--- config.mk ---
export PLATFORM = ihp-sg13g2
export DESIGN_NAME = conv_feed_ctrl_flat
export DESIGN_NICKNAME = d
export VERILOG_FILES = /design/src/rtl/conv_ctrl_pkg.sv /design/src/rtl/conv_feed_ctrl_if.sv /design/src/rtl/feed_line_cnt.sv /design/src/rtl/conv_feed_ctrl.sv /design/src/flat_wrapper.sv
export SDC_FILE = /design/constraint.sdc
export NUM_CORES = 1
export LEC_CHECK = 0
export BUFFER_PORTS_ARGS = -buffer_cell sg13g2_buf_2
export CAP_MARGIN = 10
export CELL_PAD_IN_SITES_DETAIL_PLACEMENT = 1
export CELL_PAD_IN_SITES_GLOBAL_PLACEMENT = 2
export CORE_ASPECT_RATIO = 0.6
export CORE_MARGIN = 20
export CORE_UTILIZATION = 41
export CTS_CLUSTER_SIZE = 7
export DETAILED_ROUTE_END_ITERATION = 8
export GPL_TIMING_DRIVEN = 0
export PLACE_DENSITY_LB_ADDON = 0.08
export SLEW_MARGIN = 0
export SYNTH_ARGS = -nofsm -noshare
export SYNTH_HDL_FRONTEND = slang
export SYNTH_SLANG_ARGS = --single-unit
--- constraint.sdc ---
create_clock -name axi_clk -period 3.6 [get_ports axi_clk]
set_input_delay 0.54 -clock axi_clk [delete_from_list [all_inputs] [get_ports axi_clk]]
set_output_delay 0.54 -clock axi_clk [all_outputs]
set_load 0.1 [all_outputs]
--- src/rtl/conv_ctrl_pkg.sv ---
// Shared state encoding, default geometry and counter widths for the conv feed controller.
package conv_ctrl_pkg;
  localparam int DEF_IMG_WIDTH   = 512;
  localparam int DEF_IMG_HEIGHT  = 360;
  localparam int DEF_PRIME_LINES = 4;
  localparam int DEF_PAD_LINES   = 2;
  localparam int DEF_OUT_TOTAL   = DEF_IMG_WIDTH * DEF_IMG_HEIGHT;

  localparam int LINE_CNT_W = 9;
  localparam int OUT_CNT_W  = 18;
  localparam int CREDIT_W   = 3;

  typedef enum logic [2:0] {
    ST_IDLE, ST_PRIME, ST_WAIT_CREDIT, ST_LINE,
    ST_PAD_WAIT, ST_PAD, ST_DRAIN, ST_DONE
  } state_t;

  // Saturating up/down credit step; simultaneous inc and dec cancel out.
  function automatic logic [CREDIT_W-1:0] credit_next(input logic [CREDIT_W-1:0] c,
                                                      input logic inc, input logic dec);
    if (inc && !dec) return (c == '1) ? c : c + 1'b1;
    if (dec && !inc) return c - 1'b1;
    return c;
  endfunction
endpackage

--- src/rtl/conv_feed_ctrl_if.sv ---
// Pixel stream bundle: upstream valid/data/ready in, conv-core valid/data out.
interface conv_feed_ctrl_if;
  logic       s_data_valid;
  logic [7:0] s_data;
  logic       s_data_ready;
  logic       m_data_valid;
  logic [7:0] m_data;

  modport master (input s_data_valid, s_data, output s_data_ready, m_data_valid, m_data);
  modport slave  (output s_data_valid, s_data, input s_data_ready, m_data_valid, m_data);
endinterface

--- src/rtl/feed_line_cnt.sv ---
// Column and line counters for the feed; flags describe the line currently being sent.
module feed_line_cnt
  import conv_ctrl_pkg::*;
#(
  parameter int IMG_WIDTH   = DEF_IMG_WIDTH,
  parameter int IMG_HEIGHT  = DEF_IMG_HEIGHT,
  parameter int PRIME_LINES = DEF_PRIME_LINES,
  parameter int PAD_LINES   = DEF_PAD_LINES
) (
  input  logic                  axi_clk,
  input  logic                  axi_reset_n,
  input  logic                  i_clr,
  input  logic                  i_adv,
  output logic                  o_last_pix,
  output logic                  o_prime_end,
  output logic                  o_last_img_line,
  output logic                  o_last_pad_line,
  output logic [LINE_CNT_W-1:0] o_line
);
  localparam int COL_W    = (IMG_WIDTH > 1) ? $clog2(IMG_WIDTH) : 1;
  localparam int LINE_MAX = IMG_HEIGHT + PAD_LINES;

  logic [COL_W-1:0]      r_col;
  logic [LINE_CNT_W-1:0] r_line;

  assign o_last_pix      = (r_col == COL_W'(IMG_WIDTH - 1));
  assign o_prime_end     = (r_line == LINE_CNT_W'(PRIME_LINES - 1));
  assign o_last_img_line = (r_line == LINE_CNT_W'(IMG_HEIGHT - 1));
  assign o_last_pad_line = (r_line == LINE_CNT_W'(LINE_MAX - 1));
  assign o_line          = r_line;

  // Line count holds at image+pad so it never wraps back to zero.
  always_ff @(posedge axi_clk) begin
    if (!axi_reset_n || i_clr) begin
      r_col  <= '0;
      r_line <= '0;
    end else if (i_adv) begin
      r_col <= o_last_pix ? '0 : r_col + 1'b1;
      if (o_last_pix && r_line != LINE_CNT_W'(LINE_MAX))
        r_line <= r_line + 1'b1;
    end
  end
endmodule

--- src/rtl/conv_feed_ctrl.sv ---
// Feeds an image into the conv/maxpool core line by line, gated by line-buffer credits, then pads and drains.
module conv_feed_ctrl
  import conv_ctrl_pkg::*;
#(
  parameter int IMG_WIDTH   = DEF_IMG_WIDTH,
  parameter int IMG_HEIGHT  = DEF_IMG_HEIGHT,
  parameter int PRIME_LINES = DEF_PRIME_LINES,
  parameter int PAD_LINES   = DEF_PAD_LINES,
  parameter int OUT_TOTAL   = DEF_OUT_TOTAL
) (
  input  logic                   axi_clk,
  input  logic                   axi_reset_n,
  input  logic                   i_start,
  conv_feed_ctrl_if.master       bus,
  input  logic                   i_intr,
  input  logic                   i_out_valid,
  output logic                   o_busy,
  output logic                   o_done,
  output logic [LINE_CNT_W-1:0]  o_line_cnt
);
  state_t                r_state, w_next;
  logic                  r_intr_d;
  logic [CREDIT_W-1:0]   r_credit;
  logic [OUT_CNT_W-1:0]  r_out_cnt, w_out_nxt;
  logic w_fwd, w_pad, w_busy, w_start, w_adv, w_intr_rise, w_line_end, w_consume, w_out_beat;
  logic w_last_pix, w_prime_end, w_last_img_line, w_last_pad_line;

  assign w_fwd       = (r_state == ST_PRIME) || (r_state == ST_LINE);
  assign w_pad       = (r_state == ST_PAD);
  assign w_busy      = (r_state != ST_IDLE) && (r_state != ST_DONE);
  assign w_start     = i_start && ((r_state == ST_IDLE) || (r_state == ST_DONE));
  assign w_adv       = (w_fwd && bus.s_data_valid) || w_pad;
  assign w_line_end  = w_adv && w_last_pix;
  assign w_intr_rise = i_intr && !r_intr_d;
  assign w_out_beat  = w_busy && i_out_valid;
  assign w_out_nxt   = r_out_cnt + OUT_CNT_W'(w_out_beat);

  feed_line_cnt #(
    .IMG_WIDTH(IMG_WIDTH), .IMG_HEIGHT(IMG_HEIGHT),
    .PRIME_LINES(PRIME_LINES), .PAD_LINES(PAD_LINES)
  ) u_cnt (
    .axi_clk         (axi_clk),
    .axi_reset_n     (axi_reset_n),
    .i_clr           (w_start),
    .i_adv           (w_adv),
    .o_last_pix      (w_last_pix),
    .o_prime_end     (w_prime_end),
    .o_last_img_line (w_last_img_line),
    .o_last_pad_line (w_last_pad_line),
    .o_line          (o_line_cnt)
  );

  always_comb begin
    w_next    = r_state;
    w_consume = 1'b0;
    case (r_state)
      ST_IDLE, ST_DONE: if (i_start) w_next = ST_PRIME;
      ST_PRIME:         if (w_line_end && w_prime_end) w_next = ST_WAIT_CREDIT;
      ST_WAIT_CREDIT: if (r_credit != '0) begin
        w_consume = 1'b1;
        w_next    = ST_LINE;
      end
      ST_LINE:          if (w_line_end) w_next = w_last_img_line ? ST_PAD_WAIT : ST_WAIT_CREDIT;
      ST_PAD_WAIT: if (r_credit != '0) begin
        w_consume = 1'b1;
        w_next    = ST_PAD;
      end
      ST_PAD:           if (w_line_end) w_next = w_last_pad_line ? ST_DRAIN : ST_PAD_WAIT;
      // Count may already have reached the total during padding; leave on the next cycle then.
      ST_DRAIN:         if (w_out_nxt >= OUT_CNT_W'(OUT_TOTAL)) w_next = ST_DONE;
      default:          w_next = ST_IDLE;
    endcase
  end

  always_ff @(posedge axi_clk) begin
    if (!axi_reset_n) begin
      r_state   <= ST_IDLE;
      r_intr_d  <= 1'b0;
      r_credit  <= '0;
      r_out_cnt <= '0;
    end else begin
      r_state  <= w_next;
      r_intr_d <= i_intr;
      if (w_start) begin
        r_credit  <= '0;
        r_out_cnt <= '0;
      end else begin
        r_credit  <= credit_next(r_credit, w_intr_rise, w_consume);
        r_out_cnt <= w_out_nxt;
      end
    end
  end

  // Outputs are forced low while reset is held, not just after the first reset edge.
  assign bus.s_data_ready = axi_reset_n && w_fwd;
  assign bus.m_data_valid = axi_reset_n && ((w_fwd && bus.s_data_valid) || w_pad);
  assign bus.m_data       = (axi_reset_n && w_fwd) ? bus.s_data : '0;
  assign o_busy           = axi_reset_n && w_busy;
  assign o_done           = axi_reset_n && (r_state == ST_DONE);
endmodule

--- src/flat_wrapper.sv ---
// flat-port wrapper written by rule: the top's interface ports become plain ports
module conv_feed_ctrl_flat import conv_ctrl_pkg::*;
#(
  parameter int IMG_WIDTH   = DEF_IMG_WIDTH,
  parameter int IMG_HEIGHT  = DEF_IMG_HEIGHT,
  parameter int PRIME_LINES = DEF_PRIME_LINES,
  parameter int PAD_LINES   = DEF_PAD_LINES,
  parameter int OUT_TOTAL   = DEF_OUT_TOTAL
)
  (axi_clk, axi_reset_n, i_start, i_intr, i_out_valid, o_busy, o_done, o_line_cnt, bus_s_data_valid, bus_s_data, bus_s_data_ready, bus_m_data_valid, bus_m_data);
  conv_feed_ctrl_if bus_i ();
  input  logic axi_clk;
  input  logic axi_reset_n;
  input  logic i_start;
  input  logic i_intr;
  input  logic i_out_valid;
  output logic o_busy;
  output logic o_done;
  output logic [LINE_CNT_W-1:0] o_line_cnt;
  input wire logic [$bits(bus_i.s_data_valid)-1:0] bus_s_data_valid;
  input wire logic [$bits(bus_i.s_data)-1:0] bus_s_data;
  output wire logic [$bits(bus_i.s_data_ready)-1:0] bus_s_data_ready;
  output wire logic [$bits(bus_i.m_data_valid)-1:0] bus_m_data_valid;
  output wire logic [$bits(bus_i.m_data)-1:0] bus_m_data;
  assign bus_i.s_data_valid = bus_s_data_valid;
  assign bus_i.s_data = bus_s_data;
  assign bus_s_data_ready = bus_i.s_data_ready;
  assign bus_m_data_valid = bus_i.m_data_valid;
  assign bus_m_data = bus_i.m_data;
  conv_feed_ctrl #(.IMG_WIDTH(IMG_WIDTH), .IMG_HEIGHT(IMG_HEIGHT), .PRIME_LINES(PRIME_LINES), .PAD_LINES(PAD_LINES), .OUT_TOTAL(OUT_TOTAL)) u_core (.axi_clk(axi_clk), .axi_reset_n(axi_reset_n), .i_start(i_start), .bus(bus_i), .i_intr(i_intr), .i_out_valid(i_out_valid), .o_busy(o_busy), .o_done(o_done), .o_line_cnt(o_line_cnt));
endmodule
--- ihp-sg13g2_excerpts/config.mk ---
# Some lines of ihp-sg13g2/config.mk
# A value set with ?= is a default, which the design's own settings replace.
export DONT_USE_CELLS += \
sg13g2_lgcp_1 \
sg13g2_sighold \
sg13g2_slgcp_1 \
sg13g2_dfrbp_2
export MIN_ROUTING_LAYER    ?= Metal2
export MAX_ROUTING_LAYER    ?= Metal5
--- ihp-sg13g2_excerpts/tech.lef ---
# Some lines of ihp-sg13g2/lef/sg13g2_tech.lef
LAYER Metal2
  TYPE ROUTING ;
  DIRECTION VERTICAL ;
  PITCH 0.48 ;
  WIDTH 0.20 ;
END Metal2
LAYER Metal3
  TYPE ROUTING ;
  DIRECTION HORIZONTAL ;
  PITCH 0.42 ;
  WIDTH 0.20 ;
END Metal3
LAYER Metal4
  TYPE ROUTING ;
  DIRECTION VERTICAL ;
  PITCH 0.48 ;
  WIDTH 0.20 ;
END Metal4
LAYER Metal5
  TYPE ROUTING ;
  DIRECTION HORIZONTAL ;
  PITCH 0.42 ;
  WIDTH 0.20 ;
END Metal5
# Some lines of ihp-sg13g2/lef/sg13g2_stdcell.lef
SITE CoreSite
  CLASS CORE ;
  SIZE 0.48 BY 3.78 ;
END CoreSite
--- ihp-sg13g2_excerpts/setRC.tcl ---
# Some lines of ihp-sg13g2/setRC.tcl
# Resistance in kohm and capacitance in pF, per um of wire. Final timing uses extracted values instead.
set_layer_rc -layer Metal2 -resistance 2.53519E-03 -capacitance 1.69121E-04
set_layer_rc -layer Metal3 -resistance 1.54329E-03 -capacitance 1.82832E-04
set_layer_rc -layer Metal4 -resistance 6.31424E-04 -capacitance 1.66454E-04
set_layer_rc -layer Metal5 -resistance 6.84051E-04 -capacitance 8.57431E-05
set_wire_rc -signal -resistance 2.07259E-03 -capacitance 1.73072E-04
set_wire_rc -clock -resistance 2.48603E-03 -capacitance 1.44812E-04
--- ihp-sg13g2_excerpts/cells.lib ---
/* Excerpt of the cell library that the flow read, with its values unchanged. Cells: for some kinds
   of gate, the type with the most total area after synthesis (run 1). Some cells of the worst setup
   path after synthesis (run 1) are included. Delay tables are given for some arcs of that path, cut
   to the rows and columns near its slews and loads. Everything else is left out. */
/* ihp-sg13g2/lib/sg13g2_stdcell_typ_1p20V_25C.lib */
library (sg13g2_stdcell_typ_1p20V_25C) {
  delay_model : table_lookup;
  capacitive_load_unit (1,pf);
  leakage_power_unit : "1pW";
  time_unit : "1ns";
  voltage_unit : "1V";
  nom_temperature : 25;
  nom_voltage : 1.2;
  operating_conditions (sg13g2_stdcell_typ_1p20V_25C) {
    process : 1;
    temperature : 25;
    voltage : 1.2;
  }
  lu_table_template (TIMING_DELAY_7x7ds1) {
    variable_1 : input_net_transition;
    variable_2 : total_output_net_capacitance;
  }
  cell (sg13g2_and2_1) {
    area : 9.072;
    pin (X) {
      direction : "output";
      function : "(A*B)";
      max_capacitance : 0.3;
      timing () {
        related_pin : "B";
        timing_sense : positive_unate;
        timing_type : combinational;
        cell_rise (TIMING_DELAY_7x7ds1) {
          index_1 ("0.6408, 1.263, 2.5074");
          index_2 ("0.039, 0.0648, 0.108");
          values ( \
            "0.319144, 0.390797, 0.510158", \
            "0.388548, 0.460117, 0.57928", \
            "0.485923, 0.559083, 0.679413" \
          );
        }
      }
    }
    pin (A) {
      direction : "input";
      capacitance : 0.00254256;
    }
    pin (B) {
      direction : "input";
      capacitance : 0.00253612;
    }
  }
  cell (sg13g2_dfrbpq_1) {
    area : 48.9888;
    cell_leakage_power : 510.516;
    pin (Q) {
      direction : "output";
      function : "IQ";
      max_capacitance : 0.3;
    }
    pin (CLK) {
      direction : "input";
      capacitance : 0.00276968;
    }
    pin (D) {
      direction : "input";
      capacitance : 0.00141962;
    }
    pin (RESET_B) {
      direction : "input";
      capacitance : 0.00508666;
    }
    ff (IQ,IQN) {
      clear : "RESET_B'";
      clocked_on : "CLK";
      next_state : "D";
    }
  }
  cell (sg13g2_inv_1) {
    area : 5.4432;
    pin (Y) {
      direction : "output";
      function : "!(A)";
      max_capacitance : 0.3;
      timing () {
        related_pin : "A";
        timing_sense : negative_unate;
        timing_type : combinational;
        cell_fall (TIMING_DELAY_7x7ds1) {
          index_1 ("0.0186, 0.0966, 0.174");
          index_2 ("0.001, 0.0234");
          values ( \
            "0.0198838, 0.0721482", \
            "0.0396842, 0.11785", \
            "0.0504068, 0.151895" \
          );
        }
      }
    }
    pin (A) {
      direction : "input";
      capacitance : 0.00286745;
    }
  }
  cell (sg13g2_nand2_1) {
    area : 7.2576;
    cell_leakage_power : 81.2456;
    pin (Y) {
      direction : "output";
      function : "!(A*B)";
      max_capacitance : 0.3;
    }
    pin (A) {
      direction : "input";
      capacitance : 0.00288593;
    }
    pin (B) {
      direction : "input";
      capacitance : 0.00297812;
    }
  }
  cell (sg13g2_nor2_1) {
    area : 7.2576;
    cell_leakage_power : 82.9235;
    pin (Y) {
      direction : "output";
      function : "!(A+B)";
      max_capacitance : 0.3;
      timing () {
        related_pin : "A";
        timing_sense : negative_unate;
        timing_type : combinational;
        cell_rise (TIMING_DELAY_7x7ds1) {
          index_1 ("0.0186, 0.0966, 0.174");
          index_2 ("0.0648, 0.108, 0.18");
          values ( \
            "0.410879, 0.65908, 1.07259", \
            "0.442904, 0.691418, 1.10509", \
            "0.471306, 0.720053, 1.13415" \
          );
        }
      }
    }
    pin (A) {
      direction : "input";
      capacitance : 0.00304068;
    }
    pin (B) {
      direction : "input";
      capacitance : 0.00291906;
    }
  }
  cell (sg13g2_xor2_1) {
    area : 14.5152;
    cell_leakage_power : 184.817;
    pin (X) {
      direction : "output";
      function : "(A^B)";
      max_capacitance : 0.3;
    }
    pin (A) {
      direction : "input";
      capacitance : 0.00574527;
    }
    pin (B) {
      direction : "input";
      capacitance : 0.00513561;
    }
  }
}
Word level (Yosys, flattened, before mapping)
Index checks and enable logic that the tools add are counted.

Add/subtract/negate cells: 5. $lt $le $gt $ge: 1. Equal/unequal tests: 21. Multiplexer cells: 26. Bitwise logic cells: 1. Reductions and logical operators: 31.

Operators with widths (number): $mux W3 (13); $eq A9 B9 Y1 const B (3); $pmux W3 S7 (1); $add A18 B1 Y18 (1); $add A9 B1 Y9 const B (2); $ge A18 B18 Y1 const B (1); $eq A3 B3 Y1 const B (5); $logic_and A1 B1 Y1 (14); $eq A9 B2 Y1 const B (1); $mux W1 (9); $mux W9 (1); $ne A9 B9 Y1 const B (1); $mux W8 (1); $ne A2 B1 Y1 const B (4); $reduce_and A7 Y1 (1); $eq A3 B2 Y1 const B (2); $ne A2 B2 Y1 const B (3); $reduce_bool A3 Y1 (2); $reduce_or A2 Y1 (3); $logic_not A1 Y1 (4); $logic_or A1 B1 Y1 (4); $add A3 B1 Y3 const B (1); $eq A3 B1 Y1 const B (1); $logic_not A3 Y1 (1); 6 further kinds (6).

Register bits: 43. Output and inout port bits: 21. Word-level logic and storage cells: 91.

Longest topological paths before layout
Gate-level depths: netlist (run 1).

Depth after elaboration: 13. Depth in mapped cells: 8. Gate-level depth less buffers: 6.

Modules after synthesis
Synthesis (run 1) repeated with hierarchy kept, for this count alone.

Cells, all modules: 286. Area total of the unflattened synthesis: 4514.2 um^2.

By module, submodules not included: conv_feed_ctrl (times used 1, cells each 177, area each 2716.2 um^2, seq. area each 1224.7 um^2); feed_line_cnt (times used 1, cells each 109, area each 1798.1 um^2, seq. area each 881.8 um^2).

Least setup slack after synthesis (run 1)
OpenSTA, ideal clock, no wires.

Kind: input-to-output. Start point: input port axi_reset_n. End point: output port bus_m_data[0]. Arrival time: 1.865 ns. Path slack: 1.195 ns. Stages on the path: 3. Cells stage by stage: inv_1 -> nor2_1 -> and2_1.

Cells in the longest elaborated chain, start to end: 2.

Ends and longest elaborated chain: start, declared (line flat_wrapper.sv:13) `input logic axi_reset_n;`; $logic_and A1 B1 Y1; net bus_s_data_ready (line flat_wrapper.sv:22) `output wire logic [$bits(bus_i.s_data_ready)-1:0] bus_s_data_ready;`; $mux W8 (line conv_feed_ctrl.sv:97) `assign bus.m_data = (axi_reset_n && w_fwd) ? bus.s_data : '0;`; end, declared (line flat_wrapper.sv:24) `output wire logic [$bits(bus_i.m_data)-1:0] bus_m_data;`.

The timed path passes the listed nets, and every way through them passes these cells.

Final worst setup path (run 1)
Start point: input port axi_reset_n. End point: output port bus_m_data[2].

Cells in the longest elaborated chain, start to end: 2.

Ends and longest elaborated chain (line): $logic_and A1 B1 Y1 (conv_feed_ctrl.sv:97); $mux W8 (conv_feed_ctrl.sv:97).

Every way passes these cells.

Use of the excerpt's cells after synthesis (run 1)
Cells by type: dfrbpq_1 (number 43, area 2106.5 um^2); nor2_1 (number 47, area 341.1 um^2); xor2_1 (number 20, area 290.3 um^2); nand2_1 (number 22, area 159.7 um^2); and2_1 (number 14, area 127.0 um^2); inv_1 (number 9, area 49.0 um^2); other types (25) (number 105, area 1226.4 um^2); total (number 260, area 4300.0 um^2).

Slew, load and delay along the worst setup path after synthesis (run 1)
OpenSTA, ideal clock, no wires.

Kind: input-to-output. Arrival at the input port: 0.5400 ns.

Arc by arc: inv_1 (arc A->Y, transitions rise->fall, slew at the input 0.0000 ns, output load 0.0122 pF, arc delay 0.0382 ns); nor2_1 (arc A->Y, transitions fall->rise, slew at the input 0.0394 ns, output load 0.1236 pF, arc delay 0.7576 ns); and2_1 (arc B->X, transitions rise->rise, slew at the input 1.0122 ns, output load 0.1000 pF, arc delay 0.5293 ns).

Arrival time: 1.8651 ns. Data required time: 3.0600 ns. Path slack: 1.1949 ns.

==> metrics.txt, run 1 <==
# TYPE chip_impl_metric gauge
chip_impl_metric{name="final_hold_viol_count",unit=""} 0
chip_impl_metric{name="wl_per_cell",unit="microns"} 23.3
chip_impl_metric{name="drv_slew",unit=""} 0
chip_impl_metric{name="tightest_slew",unit="ns"} 0.412
chip_impl_metric{name="area_growth_syn_to_layout",unit="%"} 19.3
chip_impl_metric{name="totalWireLength",unit="mm"} 8.34
chip_impl_info{name="timing.hold.worst.class",value="reg -> reg"} 1
chip_impl_info{name="critical_path.startpoint_type",value="primary input"} 1
chip_impl_metric{name="final.fill_count",unit=""} 698
chip_impl_info{name="worst_setup_path_end_kind",value="output pin"} 1
chip_impl_metric{name="ios",unit=""} 35
chip_impl_metric{name="post-route-period-util",unit="%"} 59.1
chip_impl_metric{name="post_route_ant_nets",unit=""} 0
chip_impl_metric{name="remaining_drc_errors",unit=""} 0
chip_impl_metric{name="dp.final_hpwl",unit="mm"} 6.62
chip_impl_metric{name="layoutNonFillerInstCount",unit=""} 358
chip_impl_info{name="route.top_layer_used",value="Metal4"} 1
chip_impl_metric{name="final_period_minus_worst_setup_slack",unit="ns"} 2.13
chip_impl_metric{name="place_inst",unit=""} 344
chip_impl_metric{name="wl_metal3",unit="mm"} 4.33
chip_impl_metric{name="dr.first_iter.drc_count",unit=""} 34
chip_impl_metric{name="fp_rows",unit=""} 20
chip_impl_metric{name="maxClockFrequency",unit="MHz"} 470
chip_impl_metric{name="mappedNetlistArea",unit="sq um"} 4300
chip_impl_metric{name="ir_worst_vdd",unit="uV"} 1800
chip_impl_metric{name="clk-insertion-delay-late",unit="ns"} 0.23
chip_impl_metric{name="via_per_inst",unit=""} 5.44
chip_impl_metric{name="finClkSkew",unit="ns"} 0.00438
chip_impl_metric{name="worst_hold_slack",unit="ns"} 0.337
chip_impl_metric{name="chipWidth",unit="microns"} 172
chip_impl_metric{name="clkTransAtPathRegs",unit="ns"} 0.04
chip_impl_metric{name="overall_overflow_remaining_after_global_route",unit=""} 0
chip_impl_metric{name="final_nets",unit=""} 369
chip_impl_metric{name="worstPathRequired",unit="ns"} 3.06
chip_impl_metric{name="via_count",unit=""} 1948
chip_impl_info{name="worstSetupPathType",value="in -> out"} 1
chip_impl_metric{name="drv.max_cap_violation_count",unit=""} 0
chip_impl_metric{name="post_synth_inst_count",unit=""} 260
chip_impl_info{name="tritoncts",value="built"} 1
chip_impl_metric{name="setup_viol_count_final",unit=""} 0
chip_impl_metric{name="first_pass_iters",unit=""} 4
chip_impl_metric{name="post_cts_setup_bufs",unit=""} 0
chip_impl_metric{name="critical_path_maximum_fanout",unit=""} 8
chip_impl_metric{name="wl_metal4",unit="microns"} 26
chip_impl_metric{name="final.setup.tns",unit="ns"} 0
chip_impl_metric{name="holdBufCountCts",unit=""} 0
chip_impl_metric{name="number_of_antenna_violations_at_the_first_check_in_global_routing",unit=""} 0
chip_impl_metric{name="ys_ff_latch",unit=""} 43
chip_impl_metric{name="leakage_dissipation",unit="nW"} 287
chip_impl_metric{name="grt_use_total",unit="%"} 5.75
chip_impl_metric{name="num_antenna_cells",unit=""} 0
chip_impl_metric{name="grt_pass1_vias",unit=""} 2175
chip_impl_info{name="cts_root_buf",value="buf_4"} 1
chip_impl_metric{name="fanout_violations",unit=""} 0
chip_impl_info{name="final_common_cell",value="nor2_1"} 1
chip_impl_metric{name="powerDensity",unit="nW/um^2"} 229
chip_impl_metric{name="slew-limit-headroom",unit="%"} 83.6
chip_impl_metric{name="core_outline_area",unit="sq um"} 9980
chip_impl_metric{name="tap_cell_instance_count",unit=""} 0
chip_impl_metric{name="grt_first_pass_wirelength",unit="mm"} 13.3
chip_impl_metric{name="die_area",unit="sq um"} 20500
chip_impl_metric{name="wl_metal2",unit="mm"} 3.98
chip_impl_metric{name="post_cts_resize_count",unit=""} 0
chip_impl_metric{name="synth_cell_types",unit=""} 31
chip_impl_metric{name="gpl.final_weighted_congestion",unit=""} 0.462
chip_impl_metric{name="grt_start_max_net_pins",unit=""} 9
chip_impl_metric{name="initial_core_util",unit="%"} 43.1
chip_impl_info{name="rsz_0062_raised_after_global_routing",value="no"} 1
chip_impl_info{name="outcome",value="finished clean"} 1
chip_impl_metric{name="timing.critical_path.arrival",unit="ns"} 1.59
chip_impl_metric{name="cts_buffers",unit=""} 9
chip_impl_info{name="most-common-layout-cells",value="47 x nor2_1, 43 x dfrbpq_1, 43 x tiehi"} 1
chip_impl_metric{name="proportion_of_layout_cells_with_a_drive_suffix_above_1",unit="%"} 13.7
chip_impl_metric{name="numPortBuffers",unit=""} 34
chip_impl_metric{name="finalCoreUtilization",unit="%"} 51.4
chip_impl_metric{name="syn-mean-instance-area",unit="sq um"} 16.5
chip_impl_metric{name="tritoncts_num_sinks",unit=""} 43
chip_impl_metric{name="synth_sequential_area_ratio",unit="%"} 49.0
chip_impl_metric{name="floorplan.die.height",unit="microns"} 119
chip_impl_metric{name="yosysWarningCount",unit=""} 1
chip_impl_metric{name="cts-root-to-sink-buffers",unit=""} 2
chip_impl_metric{name="cts-htree-levels",unit=""} 3
[layout make-up]
cell class	instances	area [sq um]	area share, %
sequential	43	2110	41.1
multi-input combinational	200	2020	39.5
timing repair buffer	42	367	7.15
tie	43	312	6.08
clock buffer	9	131	2.55
buffer	7	112	2.19
inverter	9	49.0	0.955
clock inverter	5	27.2	0.531
[stage by stage]
stage                     power (mW)  worst slack, ns  instance area [sq um]
after floorplan                0.907             1.19                   4600
after global placement         0.964             1.61                   4910
after detailed placement       0.979             1.47                   4970
after CTS                       1.19             1.47                   5130
after global routing            1.23             1.37                   5130
final                           1.18             1.47                   5130
[final timing paths]
check | start | to | slack, ns | cells past startpoint
setup / recovery | axi_reset_n | bus_m_data[2] | 1.47 | 7
hold / removal | u_core.r_out_cnt[3] | u_core.r_out_cnt[3] | 0.34 | 2
setup reg to reg | u_core.r_state[1] | u_core.r_out_cnt[10] | 1.75 | 11
hold reg to reg | u_core.r_out_cnt[3] | u_core.r_out_cnt[3] | 0.34 | 2
[metal layers]
layer	vias to the layer above	GRT usage, %
Metal3	6	10.9
Metal4	0	0
Metal1	1066	-
Metal5	-	0
Metal2	876	12.1
[cell families (layout without fill, tap and decap cells)]
kind of cell,after synthesis,count (layout),synth area share (%)
xor+xnor,33,33,11.1
mux,2,2,0.844
compound gates,23,23,5.57
buf+inv,16,72,3.76
other cells,1,43,0.169
flops,43,43,49.0
simple gates,142,142,29.5
[report_power, final]
part,switching (mW),internal (mW)
Combinational,0.188,0.0991
Clock,0.109,0.0960
Sequential,0.0120,0.672
Total,0.309,0.867
[synth_stat cells (all sizes together)]
| cell | count | area, sq um |
|---|---|---|
| mux2 | 2 | 36.3 |
| buf | 7 | 112 |
| nor2 | 47 | 341 |
| and3 | 4 | 50.8 |
| a21o | 4 | 50.8 |
| nand2b | 6 | 54.4 |
| nand2 | 22 | 160 |
| nand3 | 15 | 136 |
| a221oi | 1 | 14.5 |
| inv | 9 | 49.0 |
| nand4 | 11 | 120 |
| tiehi | 1 | 7.26 |
| xnor2 | 13 | 189 |
| and4 | 6 | 87.1 |
| xor2 | 20 | 290 |
| dfrbpq | 43 | 2110 |
| nand3b | 1 | 12.7 |
| nor3 | 6 | 54.4 |
| a22oi | 3 | 32.5 |
| a21oi | 8 | 78.0 |
| or3 | 4 | 52.6 |
| and2 | 14 | 127 |
| o21ai | 7 | 63.5 |
| nor2b | 1 | 9.07 |
| nor4 | 5 | 65.3 |
[state kept, by name, summed over array words and instances (netlist names)]
register,flops
u_core.r_credit,3
u_core.r_intr_d,1
u_core.r_out_cnt,18
u_core.r_state,3
u_core.u_cnt.o_line,9
u_core.u_cnt.r_col,9
[worst max-delay path, cell delays in order]
cell and delay (ns):
buf_2 0.06, buf_1 0.17, inv_1 0.15, nor2_1 0.14
buf_1 0.19, and2_1 0.12, buf_2 0.22
No activity file was read; power rests on OpenSTA's default activity.
==> run 2: changes to the inputs <==
--- a/config.mk
+++ b/config.mk
@@ -11,7 +11,7 @@
 export CELL_PAD_IN_SITES_GLOBAL_PLACEMENT = 2
 export CORE_ASPECT_RATIO = 0.6
 export CORE_MARGIN = 20
-export CORE_UTILIZATION = 41
+export CORE_UTILIZATION = 38
 export CTS_CLUSTER_SIZE = 7
 export DETAILED_ROUTE_END_ITERATION = 8
 export GPL_TIMING_DRIVEN = 0
==> constraint.sdc (replaced) <==
create_clock -name axi_clk -period 2.1 [get_ports axi_clk]
set_input_delay 0.315 -clock axi_clk [delete_from_list [all_inputs] [get_ports axi_clk]]
set_output_delay 0.315 -clock axi_clk [all_outputs]
set_load 0.1 [all_outputs]
==> run 2 against run 1 <==
Against the previous run:
- core utilization decreased by 4.1 points
- register-to-register slack worse by 1.5 ns
- power rose by 73%
- combinational power increased by 75%
- via count shrank 1.2%
- cell area barely moved
- hold slack lost 0.092 ns
- worst setup slack worse by 1.2 ns
- sequential power rose by 71%
- flip-flop and latch count did not move
- clock power rose by 77%
- critical endpoint is now bus_m_data[5]
- largest power group unchanged
==> metrics.txt, run 2 (synthesis gave the netlist of run 1 again) <==
# TYPE chip_impl_metric gauge
chip_impl_metric{name="cts_buffers",unit=""} 9
chip_impl_metric{name="clk-insertion-delay-late",unit="ns"} 0.23
chip_impl_metric{name="cts-root-to-sink-buffers",unit=""} 2
chip_impl_metric{name="post_route_ant_nets",unit=""} 0
chip_impl_metric{name="dr.first_iter.drc_count",unit=""} 46
chip_impl_metric{name="tritoncts_num_sinks",unit=""} 43
chip_impl_metric{name="via_count",unit=""} 1924
chip_impl_metric{name="powerDensity",unit="nW/um^2"} 397
chip_impl_metric{name="finClkSkew",unit="ns"} 0.00501
chip_impl_info{name="crit_path_start",value="u_core.r_state[0]"} 1
chip_impl_info{name="register_ranked_first_by_flip_flop_count",value="u_core.r_out_cnt"} 1
chip_impl_metric{name="die_area",unit="sq um"} 21700
chip_impl_info{name="rsz_0062_raised_after_global_routing",value="no"} 1
chip_impl_metric{name="ir_worst_vdd",unit="uV"} 2670
chip_impl_metric{name="largest_register_ffs",unit=""} 18
chip_impl_metric{name="remaining_drc_errors",unit=""} 0
chip_impl_info{name="worst_setup_path_end_kind",value="output pin"} 1
chip_impl_info{name="tritoncts",value="built"} 1
chip_impl_metric{name="p_switching",unit="mW"} 0.550
chip_impl_metric{name="timing.critical_path.arrival",unit="ns"} 1.52
chip_impl_metric{name="grt_first_pass_wirelength",unit="mm"} 13.3
chip_impl_info{name="cts_root_buf",value="buf_4"} 1
chip_impl_metric{name="power_frac_seq",unit="%"} 57.5
chip_impl_metric{name="overall_overflow_remaining_after_global_route",unit=""} 0
chip_impl_metric{name="post_cts_setup_bufs",unit=""} 0
chip_impl_metric{name="switching_share",unit="%"} 27.0
chip_impl_metric{name="fp_rows",unit=""} 21
chip_impl_info{name="timing.hold.worst.class",value="in -> reg"} 1
chip_impl_metric{name="dp.final_hpwl",unit="mm"} 6.67
chip_impl_metric{name="chipWidth",unit="microns"} 177
chip_impl_metric{name="maxClockFrequency",unit="MHz"} 544
chip_impl_metric{name="power.internal",unit="mW"} 1.49
chip_impl_metric{name="grt_start_max_net_pins",unit=""} 9
chip_impl_metric{name="totalWireLength",unit="mm"} 8.41
chip_impl_metric{name="floorplan.die.height",unit="microns"} 122
chip_impl_info{name="critical_path.startpoint_type",value="register"} 1
chip_impl_metric{name="final_hold_viol_count",unit=""} 0
chip_impl_metric{name="leakage_dissipation",unit="nW"} 346
chip_impl_metric{name="proportion_of_layout_cells_with_a_drive_suffix_above_1",unit="%"} 14.0
chip_impl_metric{name="tap_cell_instance_count",unit=""} 0
chip_impl_metric{name="cts-htree-levels",unit=""} 3
chip_impl_metric{name="wl_per_cell",unit="microns"} 23.5
chip_impl_metric{name="clkTransAtPathRegs",unit="ns"} 0.05
chip_impl_metric{name="ios",unit=""} 35
chip_impl_info{name="worst_r2r_startpoint",value="u_core.r_state[1]"} 1
chip_impl_metric{name="fanout_violations",unit=""} 0
chip_impl_metric{name="drv.max_cap_violation_count",unit=""} 0
chip_impl_info{name="final_common_cell",value="nor2_1"} 1
chip_impl_info{name="worstSetupPathType",value="reg -> out"} 1
chip_impl_metric{name="critical_path_maximum_fanout",unit=""} 8
chip_impl_info{name="crit-reg2reg-capture",value="u_core.u_cnt.r_col[8]"} 1
chip_impl_metric{name="post-route-period-util",unit="%"} 87.5
chip_impl_metric{name="num_antenna_cells",unit=""} 0
chip_impl_metric{name="setup.reg_to_reg.worst_slack",unit="ns"} 0.26
chip_impl_metric{name="core_outline_area",unit="sq um"} 10900
chip_impl_metric{name="reg2reg_depth",unit=""} 11
chip_impl_metric{name="first_pass_iters",unit=""} 4
chip_impl_metric{name="layoutNonFillerInstCount",unit=""} 358
chip_impl_metric{name="number_of_antenna_violations_at_the_first_check_in_global_routing",unit=""} 0
chip_impl_metric{name="initial_core_util",unit="%"} 39.6
chip_impl_metric{name="p_clk_share",unit="%"} 17.9
chip_impl_metric{name="final.setup.tns",unit="ns"} 0
chip_impl_metric{name="numPortBuffers",unit=""} 34
chip_impl_metric{name="combPwrFrac",unit="%"} 24.6
chip_impl_metric{name="place_inst",unit=""} 344
chip_impl_metric{name="via_per_inst",unit=""} 5.37
chip_impl_metric{name="gpl.final_weighted_congestion",unit=""} 0.505
chip_impl_info{name="cp-endpoint",value="bus_m_data[5]"} 1
chip_impl_metric{name="drv_slew",unit=""} 0
chip_impl_metric{name="worstPathRequired",unit="ns"} 1.78
chip_impl_metric{name="tightest_slew",unit="ns"} 0.420
chip_impl_info{name="most-common-layout-cells",value="47 x nor2_1, 43 x dfrbpq_1, 43 x tiehi"} 1
chip_impl_metric{name="grt_use_total",unit="%"} 5.36
chip_impl_metric{name="area_growth_syn_to_layout",unit="%"} 19.3
chip_impl_metric{name="final_period_minus_worst_setup_slack",unit="ns"} 1.84
chip_impl_info{name="outcome",value="finished clean"} 1
chip_impl_metric{name="slew-limit-headroom",unit="%"} 83.3
chip_impl_metric{name="final_nets",unit=""} 369
chip_impl_metric{name="grt_pass1_vias",unit=""} 2106
chip_impl_metric{name="holdBufCountCts",unit=""} 0
chip_impl_metric{name="setup_viol_count_final",unit=""} 0
-- run 2: timing repair --
item                       4_1_cts  5_1_grt
setup endpoints to repair        0        1
hold endpoints to repair         0        0
gates resized for setup          0        1
-- run 2: area by class of cell --
class | count | area, sq um
clock buffers | 9 | 131
fillers | 757 | 5730
tie cells | 43 | 312
multi-input cells | 200 | 2020
flip-flops and latches | 43 | 2110
repair buffers | 42 | 368
plain buffers | 7 | 112
clock inverters | 5 | 27.2
inverters | 9 | 49.0
-- run 2: stage by stage --
step	worst slack, ns	power [mW]	utilization, %	cell area [sq um]	hold WS (ns)
3_3_place_gp	0.491	1.66	45.2	4910	0.318
6_report	0.262	2.04	47.3	5130	0.245
3_5_place_dp	0.215	1.68	45.8	4970	0.320
4_1_cts	0.192	2.05	47.2	5130	0.231
5_1_grt	0.0750	2.12	47.3	5130	0.220
2_1_floorplan	0.145	1.55	-	4600	0.289
-- run 2: worst max-delay path, stage by stage (launching register included) --
cell,delay [ns]
dfrbpq_1,0.21
buf_8,0.08
buf_1,0.17
nand2b_1,0.15
nor2_1,0.15
buf_1,0.18
and2_1,0.13
buf_2,0.22
-- run 2: layer usage --
| metal | wire length (microns) | up-vias | GRT usage, % |
|---|---|---|---|
| Metal5 | 0 | - | 0 |
| Metal4 | 22 | 0 | 0 |
| Metal3 | 4310 | 6 | 9.86 |
| Metal2 | 4080 | 853 | 11.7 |
| Metal1 | - | 1065 | - |
-- run 2: worst min path at each step --
stage                                    start                end  slack (ns)  cells after the start
after CTS                               i_intr    u_core.r_intr_d        0.23                      2
after detailed placement  u_core.r_out_cnt[17]  u_core.r_state[0]        0.32                      2
after global placement    u_core.r_out_cnt[17]  u_core.r_state[0]        0.32                      2
after global routing                    i_intr    u_core.r_intr_d        0.22                      2
after floorplan           u_core.r_out_cnt[17]  u_core.r_state[0]        0.29                      2
final                                   i_intr    u_core.r_intr_d        0.25                      2
-- run 2: power by group through the flow --
stage          sequential, mW  clock, mW  combinational [mW]
2_1_floorplan            1.18          0               0.371
3_3_place_gp             1.19          0               0.472
3_5_place_dp             1.19          0               0.495
4_1_cts                  1.17      0.378               0.499
5_1_grt                  1.17      0.405               0.538
6_report                 1.17      0.365               0.501
==> run 3: changes to the inputs <==
--- a/config.mk
+++ b/config.mk
@@ -16,6 +16,7 @@
 export DETAILED_ROUTE_END_ITERATION = 8
 export GPL_TIMING_DRIVEN = 0
 export PLACE_DENSITY_LB_ADDON = 0.08
+export REMOVE_ABC_BUFFERS = 1
 export SLEW_MARGIN = 0
 export SYNTH_ARGS = -nofsm -noshare
 export SYNTH_HDL_FRONTEND = slang
==> run 3 against run 2 <==
Against the previous run:
- worst setup slack better by 0.023 ns
- global-route usage is 0.30 points lower
- critical path depth is the same
- flip-flop and latch count stayed put
- via count is 1.5% higher
- critical path type is now reg -> reg
- largest cell class unchanged
- largest power group unchanged
==> metrics.txt, run 3 (synthesis gave the netlist of run 1 again) <==
# TYPE chip_impl_metric gauge
chip_impl_info{name="outcome",value="finished clean"} 1
chip_impl_metric{name="final_design_area_no_fill",unit="sq um"} 5060
chip_impl_metric{name="post-route-period-util",unit="%"} 86.4
chip_impl_metric{name="final.setup.worst_slack",unit="ns"} 0.285
chip_impl_metric{name="cts-root-to-sink-buffers",unit=""} 2
chip_impl_info{name="cts_root_buf",value="buf_4"} 1
chip_impl_metric{name="number_of_antenna_violations_at_the_first_check_in_global_routing",unit=""} 0
chip_impl_metric{name="core_outline_area",unit="sq um"} 10900
chip_impl_metric{name="final_period_minus_worst_setup_slack",unit="ns"} 1.82
chip_impl_info{name="rsz_0062_raised_after_global_routing",value="no"} 1
chip_impl_metric{name="worstPathRequired",unit="ns"} 2.20
chip_impl_metric{name="dr.first_iter.drc_count",unit=""} 60
chip_impl_info{name="worstSetupPathType",value="reg -> reg"} 1
chip_impl_info{name="timing.hold.worst.class",value="in -> reg"} 1
chip_impl_metric{name="first_pass_iters",unit=""} 4
chip_impl_metric{name="critical_path_maximum_fanout",unit=""} 8
chip_impl_metric{name="fanout_violations",unit=""} 0
chip_impl_metric{name="setup_viol_count_final",unit=""} 0
chip_impl_info{name="critical_path.startpoint_type",value="register"} 1
chip_impl_metric{name="overall_overflow_remaining_after_global_route",unit=""} 0
chip_impl_metric{name="leakage_dissipation",unit="nW"} 342
chip_impl_metric{name="post_cts_resize_count",unit=""} 0
chip_impl_metric{name="final.setup.tns",unit="ns"} 0
chip_impl_metric{name="area_growth_syn_to_layout",unit="%"} 17.7
chip_impl_metric{name="clkTransAtPathRegs",unit="ns"} 0.05
chip_impl_metric{name="worst_hold_path.num_cells",unit=""} 2
chip_impl_metric{name="via_count",unit=""} 1953
chip_impl_metric{name="finClkSkew",unit="ns"} 0.00856
chip_impl_metric{name="tritoncts_num_sinks",unit=""} 43
chip_impl_info{name="register_ranked_first_by_flip_flop_count",value="u_core.r_out_cnt"} 1
chip_impl_metric{name="wl_per_cell",unit="microns"} 22.3
chip_impl_metric{name="final.fill_count",unit=""} 786
chip_impl_info{name="tritoncts",value="built"} 1
chip_impl_metric{name="largest_register_ffs",unit=""} 18
chip_impl_metric{name="grt_start_max_net_pins",unit=""} 9
chip_impl_metric{name="floorplan.die.height",unit="microns"} 122
chip_impl_metric{name="dp_slack",unit="ns"} 0.190
chip_impl_metric{name="cts-htree-levels",unit=""} 3
chip_impl_metric{name="totalWireLength",unit="mm"} 7.94
chip_impl_metric{name="slew-limit-headroom",unit="%"} 83.7
chip_impl_metric{name="drv.max_cap_violation_count",unit=""} 0
chip_impl_metric{name="setup.reg_to_reg.worst_slack",unit="ns"} 0.28
chip_impl_metric{name="final_nets",unit=""} 368
chip_impl_metric{name="remaining_drc_errors",unit=""} 0
chip_impl_metric{name="wl_metal4",unit="microns"} 11
chip_impl_metric{name="gpl.final_weighted_congestion",unit=""} 0.522
chip_impl_metric{name="grt_pass1_vias",unit=""} 2117
chip_impl_metric{name="via_per_inst",unit=""} 5.47
chip_impl_metric{name="wl_metal3",unit="mm"} 4.06
chip_impl_info{name="worst_setup_path_end_kind",value="register"} 1
chip_impl_metric{name="drv_slew",unit=""} 0
chip_impl_info{name="final_common_cell",value="nor2_1"} 1
chip_impl_metric{name="tightest_slew",unit="ns"} 0.410
chip_impl_metric{name="powerDensity",unit="nW/um^2"} 388
chip_impl_metric{name="clk-insertion-delay-late",unit="ns"} 0.24
chip_impl_metric{name="multiInputGateArea",unit="sq um"} 2020
chip_impl_metric{name="proportion_of_layout_cells_with_a_drive_suffix_above_1",unit="%"} 13.2
chip_impl_metric{name="tap_cell_instance_count",unit=""} 0
chip_impl_metric{name="timing.critical_path.arrival",unit="ns"} 1.92
chip_impl_metric{name="cts_buffers",unit=""} 9
chip_impl_metric{name="initial_core_util",unit="%"} 39.6
chip_impl_metric{name="num_antenna_cells",unit=""} 0
chip_impl_metric{name="post_route_ant_nets",unit=""} 0
chip_impl_metric{name="dp.final_hpwl",unit="mm"} 6.17
chip_impl_metric{name="fp_rows",unit=""} 21
chip_impl_metric{name="ios",unit=""} 35
chip_impl_metric{name="final_hold_viol_count",unit=""} 0
chip_impl_metric{name="holdBufCountCts",unit=""} 0
chip_impl_metric{name="maxClockFrequency",unit="MHz"} 551
chip_impl_metric{name="grt_first_pass_wirelength",unit="mm"} 12.7
chip_impl_metric{name="place_area",unit="sq um"} 4880
chip_impl_metric{name="ir_worst_vdd",unit="uV"} 2210
chip_impl_info{name="most-common-layout-cells",value="47 x nor2_1, 43 x dfrbpq_1, 43 x tiehi"} 1
chip_impl_metric{name="layout.area.seq",unit="sq um"} 2110
chip_impl_metric{name="chipWidth",unit="microns"} 177
chip_impl_metric{name="reg2reg_depth",unit=""} 7
chip_impl_metric{name="die_area",unit="sq um"} 21700
chip_impl_metric{name="wl_metal2",unit="mm"} 3.87
chip_impl_metric{name="worst_hold_slack",unit="ns"} 0.226
chip_impl_metric{name="numPortBuffers",unit=""} 34
chip_impl_metric{name="grt_use_total",unit="%"} 5.05
chip_impl_metric{name="post_cts_setup_bufs",unit=""} 0
run 3: metrics by stage:
stage | power, mW | util (%) | std cells
global placement | 1.59 | 44.2 | 329
floorplan | 1.49 | - | 295
global route | 2.05 | 46.6 | 357
CTS | 1.98 | 46.4 | 354
detailed placement | 1.61 | 44.9 | 340
finish | 1.96 | 46.6 | 357
run 3: per-layer routing:
metal   vias to the layer above  global-route usage [%]  part of all wire (%)
Metal1                     1062                       -                     -
Metal2                      887                    11.1                    49
Metal3                        4                    9.25                    51
Metal4                        0                       0                  0.14
Metal5                        -                       0                     0
run 3: cell type report:
| type | instances | area share (%) |
|---|---|---|
| Sequential cell | 43 | 41.6 |
| Multi-Input combinational cell | 200 | 40.0 |
| Timing Repair Buffer | 48 | 8.14 |
| Tie cell | 43 | 6.16 |
| Clock buffer | 9 | 2.58 |
| Inverter | 9 | 0.968 |
| Clock inverter | 5 | 0.538 |
run 3: worst paths after layout:
kind                             start              endpoint
hold reg to reg   u_core.r_out_cnt[17]     u_core.r_state[0]
setup reg to reg     u_core.r_state[1]  u_core.r_out_cnt[17]
setup / recovery     u_core.r_state[1]  u_core.r_out_cnt[17]
hold / removal             axi_reset_n       u_core.r_intr_d
run 3: critical path, stage by stage (launching register included):
cell and delay [ns]:
dfrbpq_1 0.22, buf_1 0.20, or3_2 0.17, nand4_1 0.33, nor4_1 0.41, nand2_1 0.17
xor2_1 0.13, nor2_1 0.08
run 3: report_power, final:
part / internal (mW) / total (mW) / switching (mW)
combinational: 0.121 / 0.430 / 0.309
sequential: 1.15 / 1.17 / 0.0196
clock: 0.165 / 0.363 / 0.198
